File: config.mk
export PLATFORM = asap7
export DESIGN_NAME = imem_loader
export DESIGN_NICKNAME = d
export VERILOG_FILES = /design/src/rtl/imem_pkg.sv /design/src/rtl/imem_word_assembler.sv /design/src/rtl/imem_loader.sv
export SDC_FILE = /design/constraint.sdc
export NUM_CORES = 1
export LEC_CHECK = 0
export BUFFER_PORTS_ARGS = -buffer_cell BUFx2_ASAP7_75t_R
export CAP_MARGIN = 20
export CORE_MARGIN = 2.5
export CORE_UTILIZATION = 45
export CORNER = BC
export CTS_BUF_LIST = BUFx8_ASAP7_75t_R BUFx16f_ASAP7_75t_R
export DETAILED_ROUTE_END_ITERATION = 6
export MAX_ROUTING_LAYER = M5
export PLACE_DENSITY = 0.66
export SLEW_MARGIN = 0
export SYNTH_ARGS = -nofsm -noshare
export SYNTH_HDL_FRONTEND = slang
export SYNTH_SLANG_ARGS = --single-unit
File: constraint.sdc
# times in ps, capacitances in fF
create_clock -name clk -period 310 [get_ports clk]
set_clock_uncertainty 10 [all_clocks]
set_input_delay 31 -clock clk [delete_from_list [all_inputs] [get_ports clk]]
set_output_delay 31 -clock clk [all_outputs]
set_load 2 [all_outputs]
File: src/rtl/imem_pkg.sv
// imem_pkg: shared types and defaults for the instruction memory and its run-time loader
package imem_pkg;
  localparam int DEF_BIT_WIDTH = 32;
  localparam int DEF_ENTRY_COUNT = 256;
  localparam int HDR_BYTES = 2;
  localparam int CHK_MOD = 256;
  localparam int CHK_WIDTH = $clog2(CHK_MOD);
  typedef enum logic [2:0] {
    S_IDLE, S_HDR_LO, S_HDR_HI, S_PAYLOAD, S_CHECK, S_DONE, S_ERR
  } imem_load_state_t;
  function automatic logic is_busy(input imem_load_state_t s);
    return s inside {S_HDR_LO, S_HDR_HI, S_PAYLOAD, S_CHECK};
  endfunction
endpackage

File: src/rtl/imem_word_assembler.sv
// imem_word_assembler: packs a little-endian byte stream into words with a one-cycle valid strobe
module imem_word_assembler
  import imem_pkg::*;
#(
  parameter int BIT_WIDTH = DEF_BIT_WIDTH
) (
  input  logic                 clk,
  input  logic                 rst_n,
  input  logic                 clear,
  input  logic                 byte_en,
  input  logic [7:0]           byte_data,
  output logic [BIT_WIDTH-1:0] word,
  output logic                 word_valid,
  output logic                 word_last
);
  localparam int BYTES = BIT_WIDTH / 8;
  localparam int CW = BYTES > 1 ? $clog2(BYTES) : 1;
  logic [CW-1:0] cnt;
  logic [BIT_WIDTH-1:0] sh, sh_n;
  // newest byte enters at the top so the first byte ends up in bits [7:0]
  assign sh_n = BIT_WIDTH'({byte_data, sh} >> 8);
  assign word_last = byte_en && cnt == CW'(BYTES - 1);
  always_ff @(posedge clk or negedge rst_n)
    if (!rst_n) begin
      cnt <= '0;
      sh <= '0;
      word <= '0;
      word_valid <= 1'b0;
    end else begin
      word_valid <= word_last;
      if (clear) cnt <= '0;
      else if (byte_en) begin
        sh <= sh_n;
        cnt <= word_last ? '0 : cnt + 1'b1;
      end
      if (word_last) word <= sh_n;
    end
endmodule

File: src/rtl/imem_loader.sv
// imem_loader: parses a length-prefixed, checksummed byte stream into sequential instruction memory writes
module imem_loader
  import imem_pkg::*;
#(
  parameter int BIT_WIDTH = DEF_BIT_WIDTH,
  parameter int ENTRY_COUNT = DEF_ENTRY_COUNT,
  parameter int ADDR_WIDTH = $clog2((BIT_WIDTH / 8) * ENTRY_COUNT)
) (
  input  logic                  clk,
  input  logic                  rst_n,
  input  logic                  start,
  input  logic                  byte_valid,
  input  logic [7:0]            byte_data,
  output logic                  byte_ready,
  output logic                  wr_en,
  output logic [ADDR_WIDTH-1:0] wr_address,
  output logic [BIT_WIDTH-1:0]  wr_data,
  output logic                  busy,
  output logic                  done,
  output logic                  error
);
  localparam int BYTES = BIT_WIDTH / 8;
  imem_load_state_t state, state_n;
  logic accept, start_ok, bad_len, word_last;
  logic [7:0] count_lo;
  logic [15:0] n_words;
  logic [ADDR_WIDTH:0] pay_cnt;
  logic [ADDR_WIDTH-1:0] next_addr;
  logic [CHK_WIDTH-1:0] sum, sum_n;
  assign accept = byte_valid && byte_ready;
  assign start_ok = start && !is_busy(state);
  assign n_words = {byte_data, count_lo};
  assign bad_len = n_words == 16'd0 || 32'(n_words) > ENTRY_COUNT;
  assign sum_n = sum + byte_data;
  always_comb begin
    state_n = state;
    unique case (state)
      S_IDLE, S_DONE, S_ERR: state_n = start ? S_HDR_LO : state;
      S_HDR_LO:  state_n = accept ? S_HDR_HI : state;
      S_HDR_HI:  state_n = !accept ? state : bad_len ? S_ERR : S_PAYLOAD;
      S_PAYLOAD: state_n = accept && pay_cnt == (ADDR_WIDTH + 1)'(1) ? S_CHECK : state;
      S_CHECK:   state_n = !accept ? state : sum_n == '0 ? S_DONE : S_ERR;
      default:   state_n = S_IDLE;
    endcase
  end
  always_ff @(posedge clk or negedge rst_n)
    if (!rst_n) begin
      state <= S_IDLE;
      byte_ready <= 1'b0;
      busy <= 1'b0;
      done <= 1'b0;
      error <= 1'b0;
      count_lo <= '0;
      pay_cnt <= '0;
      next_addr <= '0;
      wr_address <= '0;
      sum <= '0;
    end else begin
      state <= state_n;
      byte_ready <= is_busy(state_n);
      busy <= is_busy(state_n);
      done <= state_n == S_DONE;
      error <= state_n == S_ERR;
      if (start_ok) begin
        pay_cnt <= '0;
        next_addr <= '0;
        sum <= '0;
      end
      if (accept && state == S_HDR_LO) count_lo <= byte_data;
      if (accept && state == S_HDR_HI) pay_cnt <= (ADDR_WIDTH + 1)'(32'(n_words) * BYTES);
      if (accept && state == S_PAYLOAD) begin
        pay_cnt <= pay_cnt - 1'b1;
        sum <= sum_n;
      end
      // address is latched with the completing byte so it is valid alongside wr_en
      if (word_last) begin
        wr_address <= next_addr;
        next_addr <= next_addr + ADDR_WIDTH'(BYTES);
      end
    end
  imem_word_assembler #(.BIT_WIDTH(BIT_WIDTH)) u_asm (
    .clk(clk),
    .rst_n(rst_n),
    .clear(start_ok),
    .byte_en(accept && state == S_PAYLOAD),
    .byte_data(byte_data),
    .word(wr_data),
    .word_valid(wr_en),
    .word_last(word_last)
  );
endmodule

Word level (Yosys, flattened, before mapping)
Cells that the tools add are included.
{"block": "word_totals", "latchBits": 0, "mem_bits_rw": 0, "memories": 0, "input_bits": 12, "out_inout_bits": 47, "reg_bits": 120, "mem_bits_ro": 0, "wordCells": 70}
{"block": "op_classes", "add_sub_neg": 4, "bitwise": 1, "div": 0, "mul": 0, "eq_ne": 14, "shift": 0, "muxes": 18, "reduce_logical": 19, "order_cmp": 1}
{"operator": "$mux W11", "count": 3}
{"operator": "$mux W10", "count": 2}
{"operator": "$eq A3 B3 Y1 const B", "count": 6}
{"operator": "$mux W3", "count": 6}
{"operator": "$gt A16 B9 Y1 const B", "count": 1}
{"operator": "$logic_not A16 Y1", "count": 1}
{"operator": "$mux W8", "count": 2}
{"operator": "$pmux W3 S5", "count": 1}
{"operator": "$eq A3 B2 Y1 const B", "count": 4}
{"operator": "$eq A11 B1 Y1 const B", "count": 1}
{"operator": "$sub A11 B1 Y11 const B", "count": 1}
{"operator": "$add A10 B3 Y10 const B", "count": 1}
{"operator": "$add A8 B8 Y8", "count": 1}
{"operator": "$logic_not A8 Y1", "count": 1}
{"operator": "$mux W2", "count": 4}
{"operator": "$reduce_bool A4 Y1", "count": 2}
{"operator": "$logic_and A1 B1 Y1", "count": 7}
{"operator": "$eq A3 B1 Y1 const B", "count": 2}
{"operator": "$reduce_bool A2 Y1", "count": 2}
{"operator": "$logic_not A3 Y1", "count": 1}
{"operator": "$reduce_bool A3 Y1", "count": 1}
{"operator": "$reduce_or A3 Y1", "count": 1}
{"operator": "$add A2 B1 Y2 const B", "count": 1}
{"operator": "$eq A2 B2 Y1 const B", "count": 1}
{"operator": "other kinds (4)", "count": 4}

Longest topological paths before layout
Gate-level depths: netlist of run 1.
{"block": "logic_depth", "ltp_word": 7, "mapped_depth": 10, "ltp_nobuf": 10}

Cells and area by module
A second synthesis of run 1 with hierarchy kept.
{"block": "unflattened", "hier_cells": 555, "area_unflattened_um2": 81.838}
{"mod": "imem_loader", "seq_area_each_um2": 18.575, "area_per_inst_um2": 43.507, "instances": 1, "cells_each": 312}
{"mod": "imem_word_assembler", "seq_area_each_um2": 22.366, "area_per_inst_um2": 38.331, "instances": 1, "cells_each": 243}

Worst setup path before layout of run 1
No wires, ideal clock.
{"block": "synth_timing", "path_type": "reg-to-reg", "from": "register sum[0]", "to": "register done", "setup_time_ps": 14.8, "t_arrival_ps": 261.7, "slack_ps": 23.5, "synth_period_minus_slack_ps": 286.5, "n_path_buf": 0, "stages_incl_launch_ff": 11, "t_required_ps": 285.2, "path_cell_list": "DFFASRHQNx1 > INVx1 > NAND2x1 > FAx1 > MAJx2 > MAJx2 > XNOR2x2 > XNOR2x2 > AND5x2 > AO221x2 > AND3x2"}
{"block": "synth_between", "elab_chain_len": 6}
{"element": "start, declared", "line": "imem_loader.sv:29", "rtl": "logic [CHK_WIDTH-1:0] sum, sum_n;"}
{"element": "start signal, assigned", "line": "imem_loader.sv:73", "rtl": "sum <= sum_n;"}
{"element": "$add A8 B8 Y8", "line": "imem_loader.sv:34", "rtl": "assign sum_n = sum + byte_data;"}
{"element": "$logic_not A8 Y1", "line": "imem_loader.sv:42", "rtl": "S_CHECK: state_n = !accept ? state : sum_n == '0 ? S_DONE : S_ERR;"}
{"element": "$mux W2", "line": "imem_loader.sv:42"}
{"element": "$mux W3", "line": "imem_loader.sv:42"}
{"element": "$pmux W3 S5", "line": "imem_loader.sv:37", "rtl": "unique case (state)"}
{"element": "via state_n[0]", "line": "imem_loader.sv:23", "rtl": "imem_load_state_t state, state_n;"}
{"element": "$eq A3 B3 Y1", "line": "imem_loader.sv:62", "rtl": "done <= state_n == S_DONE;"}
{"element": "end signal, assigned", "line": "imem_loader.sv:51", "rtl": "done <= 1'b0;"}
{"element": "end signal, assigned", "line": "imem_loader.sv:62"}
{"element": "end, declared", "line": "imem_loader.sv:19", "rtl": "output logic done,"}
The timed path passes the listed nets, and every way through them passes these cells.
A chain may end at the register's enable or synchronous reset.

Worst setup path after layout of run 1
{"block": "layout_timing", "from": "register sum[1]", "to": "register done"}
Same word-level chain as after synthesis.

==> metrics.md, run 1 <==
| Metric | Value |
|---|---|
| Outcome | `finished clean` |
| Htree depth | `3` |
| Top post-synthesis cells by area | `DFFASRHQNx1 (51%), OA21x2 (5.6%), NAND2x1 (5.1%), AO21x1 (4.1%), INVx1 (4.1%)` |
| TritonCTS buffer count | `9` |
| Worst-path clk slew | `16 ps` |
| DIE WIDTH | `18.36 um` |
| Relative slew slack | `0.6272` |
| CTS Hold Bufs | `3` |
| Worst setup margin | `21.92 ps` |
| I/O Buffers | `56` |
| Final ANT Viol Nets | `0` |
| Core ar. | `172.2 um2` |
| Hold Vio Cnt, Final | `0` |
| Final setup viols | `0` |
| Worst setup path end | `done` |
| Setup CP Type | `flop to flop` |
| Setup TNS | `0 ps` |
| Instance count of the mapped netlist | `537` |
| First-pass GRT wire length | `2.544 mm` |
| Crit end category | `flop` |
| CP cell instances | `FAx1 -> MAJx2 -> MAJx2 -> XNOR2x2 -> XNOR2x2 -> AND5x2 -> AO221x2 -> AND3x2` |
| Critical path's top delay family | `adder cells` |
| Average wire per standard cell | `1.972 um` |
| CTS tree | `done` |
| Seq/Total Area, Yosys | `0.5094` |
| FF-to-FF End | `done` |
| Reg-to-reg slack, setup | `22 ps` |
| FF-to-FF Start | `sum[1]` |
| Tmin final | `288.1 ps` |
| Sw frac | `0.3696` |
| Startpoint types | `flop` |
| Largest net degree at the start of global routing | `43` |
| Worst-margin pin slew | `119.3 ps` |
| Total clock sinks | `108` |
| Min-delay worst type | `input pin to flop` |
| Cell count of the worst reg-to-reg path | `8` |
| Clk pwr share | `0.133` |
| LEAKAGE | `0.04420 uW` |
| Worst Path Max Fanout | `4` |
| Slowest stage cell, crit path | `DFFASRHQNx1` |
| Netlist cell types | `40` |
| Vias per cell | `6.530` |
| Synthesized cell area | `80.37 um2` |
| Vias | `5165` |
| Non-Filler Instances | `791` |
| Peak Freq | `3471 MHz` |
| Cell count along the critical path | `8` |
| Root Driver | `BUFx8` |
| Dpl hpwl | `1.143 mm` |
| Arrival @ worst endpoint | `306 ps` |
| Antenna cells | `0` |
| Count leader, synth | `DFFASRHQNx1` |
| P_sw | `918.4 uW` |
| Gpl congestion | `0.6035` |
| Maximum vdd drop | `5.514 mV` |
| GR Overflow Total | `0` |
| Slowest stage delay, CP | `57 ps` |
| CTS resizes | `0` |
| Req. time, crit path | `328 ps` |
| Vias in the first global route | `4769` |
| Sequential group share of total power | `0.406` |
| Starting Density | `0.4668` |
| WHS | `1.538 ps` |
| Post-place setup slack | `26.20 ps` |
| Ys async rst share | `1.000` |
| Placed Cells | `773` |
| Most frequent cells after synthesis | `DFFASRHQNx1 (108), INVx1 (75), NAND2x1 (47)` |
| Die height | `18.36 um` |
| Clock Tree Buf Depth | `2` |
| Max Slew Vio Count | `0` |
| Share of cells above drive strength 1 | `0.2921` |
| Period utilisation layout | `0.9293` |
| Pint | `1566 uW` |
| # nets final | `704` |
| FP Rows | `48` |
| RSZ-0062 raised after global routing | `false` |
| Logic pwr share | `0.461` |
| P per Cell Area | `26780 nW/um2` |
| Synth top area share | `0.5094` |
| Skew-Pair Late Insertion Delay | `43 ps` |
| Critical path launch point | `sum[1]` |
| Area of the die | `337.2 um2` |
| Total track usage | `0.07389` |
| Register bit total from synthesis | `108` |
| DRT Pass-1 Iters | `3` |
| WP buf/inv | `0` |
| Synth warn | `1` |
| Initial detailed-routing violation count | `139` |
| Post-CTS setup buffers | `0` |
| Avg Cell Area, Syn | `0.1497 um2` |
| Layout area overhead | `15.48%` |
| Drt drc | `0` |
| Total of max-cap violations | `0` |
| Top cell type by total area after synthesis | `DFFASRHQNx1` |
| Ports | `59` |
| Post-synth top flop | `DFFASRHQNx1` |
| Drt total wl | `1.560 mm` |
-- sequential cells by signal, indices dropped and copies added, names as in the netlist --
register / count
busy: 1
count_lo: 8
done: 1
error: 1
next_addr: 8
pay_cnt: 11
state: 3
sum: 8
u_asm.cnt: 2
u_asm.sh: 24
u_asm.word: 32
u_asm.word_valid: 1
wr_address: 8
-- power by group through the flow --
stage	Clock, uW	Combinational [uW]	Sequential [uW]
finish	330	1150	1010
global route	350	1210	1020
CTS	335	1160	1010
detailed placement	0	1150	1020
global placement	0	1140	1020
floorplan	0	965	984
-- cells in the final DEF (no fill, tap or decap), drive strengths merged, types with 14 or more instances in the layout --
master	n
AOI21	23
AND3	19
AO21	38
INV	85
AND2	28
OA21	44
NAND2	47
BUF	79
NOR2	19
TIEHI	108
XNOR2	19
DFFASRHQN	108
OAI21	14
-- worst min path at each step --
stage / to / from / cells past startpoint
6_report: pay_cnt[10] / byte_data[0] / 2
4_1_cts: pay_cnt[10] / byte_data[0] / 2
3_3_place_gp: u_asm.sh[13] / u_asm.sh[21] / 1
2_1_floorplan: busy / rst_n / 0
5_1_grt: pay_cnt[10] / byte_data[0] / 2
3_5_place_dp: u_asm.sh[12] / u_asm.sh[20] / 1
-- stage by stage --
stage          utilization  total power, uW  cell area, um2
6_report            0.5390             2485           92.80
5_1_grt             0.5390             2583           92.80
4_1_cts             0.5390             2505           92.80
3_5_place_dp        0.5256             2177           90.48
3_3_place_gp        0.5256             2161           90.48
2_1_floorplan            -             1949           85.09
-- cell type report --
| cell class | count | area (um2) |
|---|---|---|
| Multi-Input combinational cell | 313 | 33.10 |
| Inverter | 80 | 3.645 |
| Timing Repair Buffer | 69 | 5.409 |
| Fill cell | 917 | 79.36 |
| Tie cell | 110 | 4.811 |
| Clock buffer | 10 | 1.750 |
| Clock inverter | 5 | 0.3499 |
| Tap cell | 96 | 2.799 |
| Sequential cell | 108 | 40.94 |
-- layer usage --
metal  track usage  share of wire  wire [um]
M2          0.1350           0.41        641
M3          0.1053           0.47        728
M4         0.02127          0.095        148
M5         0.01644          0.026         40
M6               -              0          0
M7               -              0          0
-- kinds of logic (layout without fill, tap and decap cells) --
kind of cell             count (synthesis)  in the layout  synth area share
AO/OA/AOI/OAI                          145            145            0.1983
AND/OR/NAND/NOR                        142            142            0.1627
buffers and inverters                  114            164           0.07765
flip-flops                             108            108            0.5094
XOR/XNOR                                20             20           0.04009
adder cells (fa/ha/maj)                  6              6           0.01070
other                                    2            110          0.001089
Note: power is estimated with default switching activity, not from simulation.
==> run 2, diff against run 1 <==
- CORE_UTILIZATION: 45 -> 55
- PLACE_DENSITY: 0.66 -> 0.78
==> metrics.md, run 2 (synthesized netlist as in run 1, its figures left out) <==
| Metric | Value |
|---|---|
| Total of max-cap violations | `0 (unchanged)` |
| Most flops, register | `u_asm.word` |
| P per Cell Area | `26720 nW/um2 (-0.21%)` |
| Skew-Pair Late Insertion Delay | `43 ps (about the same)` |
| GR Overflow Total | `0 (unchanged)` |
| Final ANT Viol Nets | `0 (unchanged)` |
| Total power | `2482 uW (-0.10%)` |
| Drt total wl | `1.488 mm (-4.6%)` |
| Final Util | `0.6494 (+0.1104)` |
| Min-delay worst type | `input pin to flop` |
| Hold Vio Cnt, Final | `0 (unchanged)` |
| Setup CP Type | `flop to flop` |
| Root Driver | `BUFx8` |
| Worst-margin pin slew | `133.2 ps (+13.92 ps)` |
| Starting Density | `0.5618 (+0.09496)` |
| RSZ-0062 raised after global routing | `false` |
| Average wire per standard cell | `1.896 um (-3.9%)` |
| Max Slew Vio Count | `0 (unchanged)` |
| Startpoint types | `flop` |
| Share of cells above drive strength 1 | `0.2941 (+0.002031)` |
| Clock Tree Buf Depth | `2 (unchanged)` |
| Ports | `59 (unchanged)` |
| FP Rows | `44 (-8.3%)` |
| Worst Path Max Fanout | `4 (unchanged)` |
| CTS resizes | `0 (unchanged)` |
| Tmin final | `286.9 ps (-1.223 ps)` |
| Sequential group share of total power | `0.407 (about the same)` |
| Initial detailed-routing violation count | `144 (+3.6%)` |
| Die height | `17.09 um (-6.9%)` |
| Req. time, crit path | `329 ps (about the same)` |
| Worst setup margin | `23.15 ps (+1.223 ps)` |
| Largest net degree at the start of global routing | `42 (-2.3%)` |
| Setup TNS | `0 ps (unchanged)` |
| Outcome | `finished clean` |
| First-pass GRT wire length | `2.418 mm (-5.0%)` |
| Vias | `5194 (+0.56%)` |
| Antenna cells | `0 (unchanged)` |
| Max reg flops | `32 (unchanged)` |
| Pint | `1556 uW (-0.65%)` |
| Dpl hpwl | `1.113 mm (-2.6%)` |
| Drt drc | `0 (unchanged)` |
| LEAKAGE | `0.04432 uW (+0.28%)` |
| Sw frac | `0.3731 (+0.003469)` |
| Reg-to-reg slack, setup | `23 ps (about the same)` |
| TritonCTS buffer count | `9 (unchanged)` |
| Biggest regs | `u_asm.word x32, u_asm.sh x24, pay_cnt x11` |
| Post-place setup slack | `25.87 ps (-0.3316 ps)` |
| Most frequent cells in the layout | `DFFASRHQNx1 (108), TIEHIx1 (108), INVx1 (76)` |
| I/O Buffers | `56 (unchanged)` |
| CTS tree | `done` |
| # nets final | `706 (+0.28%)` |
| Relative slew slack | `0.5837 (-0.04349)` |
| DRT Pass-1 Iters | `4 (+1)` |
| Area of the die | `292.0 um2 (-13%)` |
| Worst-path clk slew | `16 ps (about the same)` |
| Logic pwr share | `0.462 (about the same)` |
| Arrival @ worst endpoint | `306 ps (about the same)` |
| WHS | `2.567 ps (+1.029 ps)` |
| Vias in the first global route | `4858 (+1.9%)` |
| Maximum vdd drop | `5.817 mV (+5.5%)` |
| Final setup viols | `0 (unchanged)` |
| Total track usage | `0.08266 (+0.008767)` |
| Core ar. | `143.1 um2 (-17%)` |
| P_sw | `926.1 uW (+0.84%)` |
| Htree depth | `3 (unchanged)` |
| Crit end category | `flop` |
| Vias per cell | `6.617 (+1.3%)` |
| Period utilisation layout | `0.9253 (-0.003946)` |
| Peak Freq | `3486 MHz (+0.43%)` |
| Layout area overhead | `15.60%` |
| DIE WIDTH | `17.09 um (-6.9%)` |
| Gpl congestion | `0.5979 (-0.93%)` |
| Clk pwr share | `0.131 (-0.002)` |
| Total clock sinks | `108 (unchanged)` |
[run 2: cell count changes in the layout (fill, tap and decap cells not counted)]
cell	change
BUFx2	+1
BUFx8	-1
CKINVDCx5p33	+1
INVx4	+1
BUFx3	+1
INVx2	-1
[run 2: timing repair]
action                    4_1_cts  5_1_grt
hold buffers                    4        0
setup buffers                   0        0
hold endpoints to repair        9        0
[run 2: final timing paths]
| path | startpoint | endpoint | cells past startpoint |
|---|---|---|---|
| worst min-delay path | byte_data[0] | pay_cnt[10] | 2 |
| max in group asynchronous | rst_n | wr_address[3] | 3 |
| worst min register to register | u_asm.sh[16] | u_asm.sh[8] | 1 |
| min in group asynchronous | rst_n | u_asm.sh[22] | 2 |
| worst max-delay path | sum[1] | done | 8 |
| worst max register to register | sum[1] | done | 8 |
[run 2: final cells by class]
cell class / instances / area [um2]
Clock buffer: 9 / 1.575
Clock inverter: 6 / 0.6998
Fill cell: 746 / 50.16
Inverter: 80 / 3.645
Multi-Input combinational cell: 313 / 33.10
Sequential cell: 108 / 40.94
Tap cell: 88 / 2.566
Tie cell: 110 / 4.811
Timing Repair Buffer: 71 / 5.570
[run 2: metal layers]
layer  vias to the layer above  track usage  routed length (um)
M1                        1951            -                   -
M2                        2903       0.1382                 540
M3                         304       0.1249                 720
M4                          36      0.02644                 179
M5                           0      0.02036                  48
M6                           0            -                   0
M7                           -            -                   0
[run 2: power by group through the flow]
stage | Combinational [uW] | Sequential (uW) | Clock [uW]
global route | 1200 | 1030 | 343
finish | 1150 | 1010 | 326
floorplan | 965 | 984 | 0
CTS | 1150 | 1010 | 330
detailed placement | 1150 | 1020 | 0
global placement | 1130 | 1020 | 0
[run 2: through the flow]
step / instances / instance area (um2)
after global routing: 785 / 92.90
after CTS: 785 / 92.90
after global placement: 766 / 90.34
final: 785 / 92.90
after detailed placement: 766 / 90.34
after floorplan: 645 / 85.09
[run 2: worst max-delay path, stage by stage, from the launching register on]
cell and delay (ps):
DFFASRHQNx1 57, FAx1 37, MAJx2 24, MAJx2 17
XNOR2x2 28, XNOR2x2 22, AND5x2 30, AO221x2 27
AND3x2 20
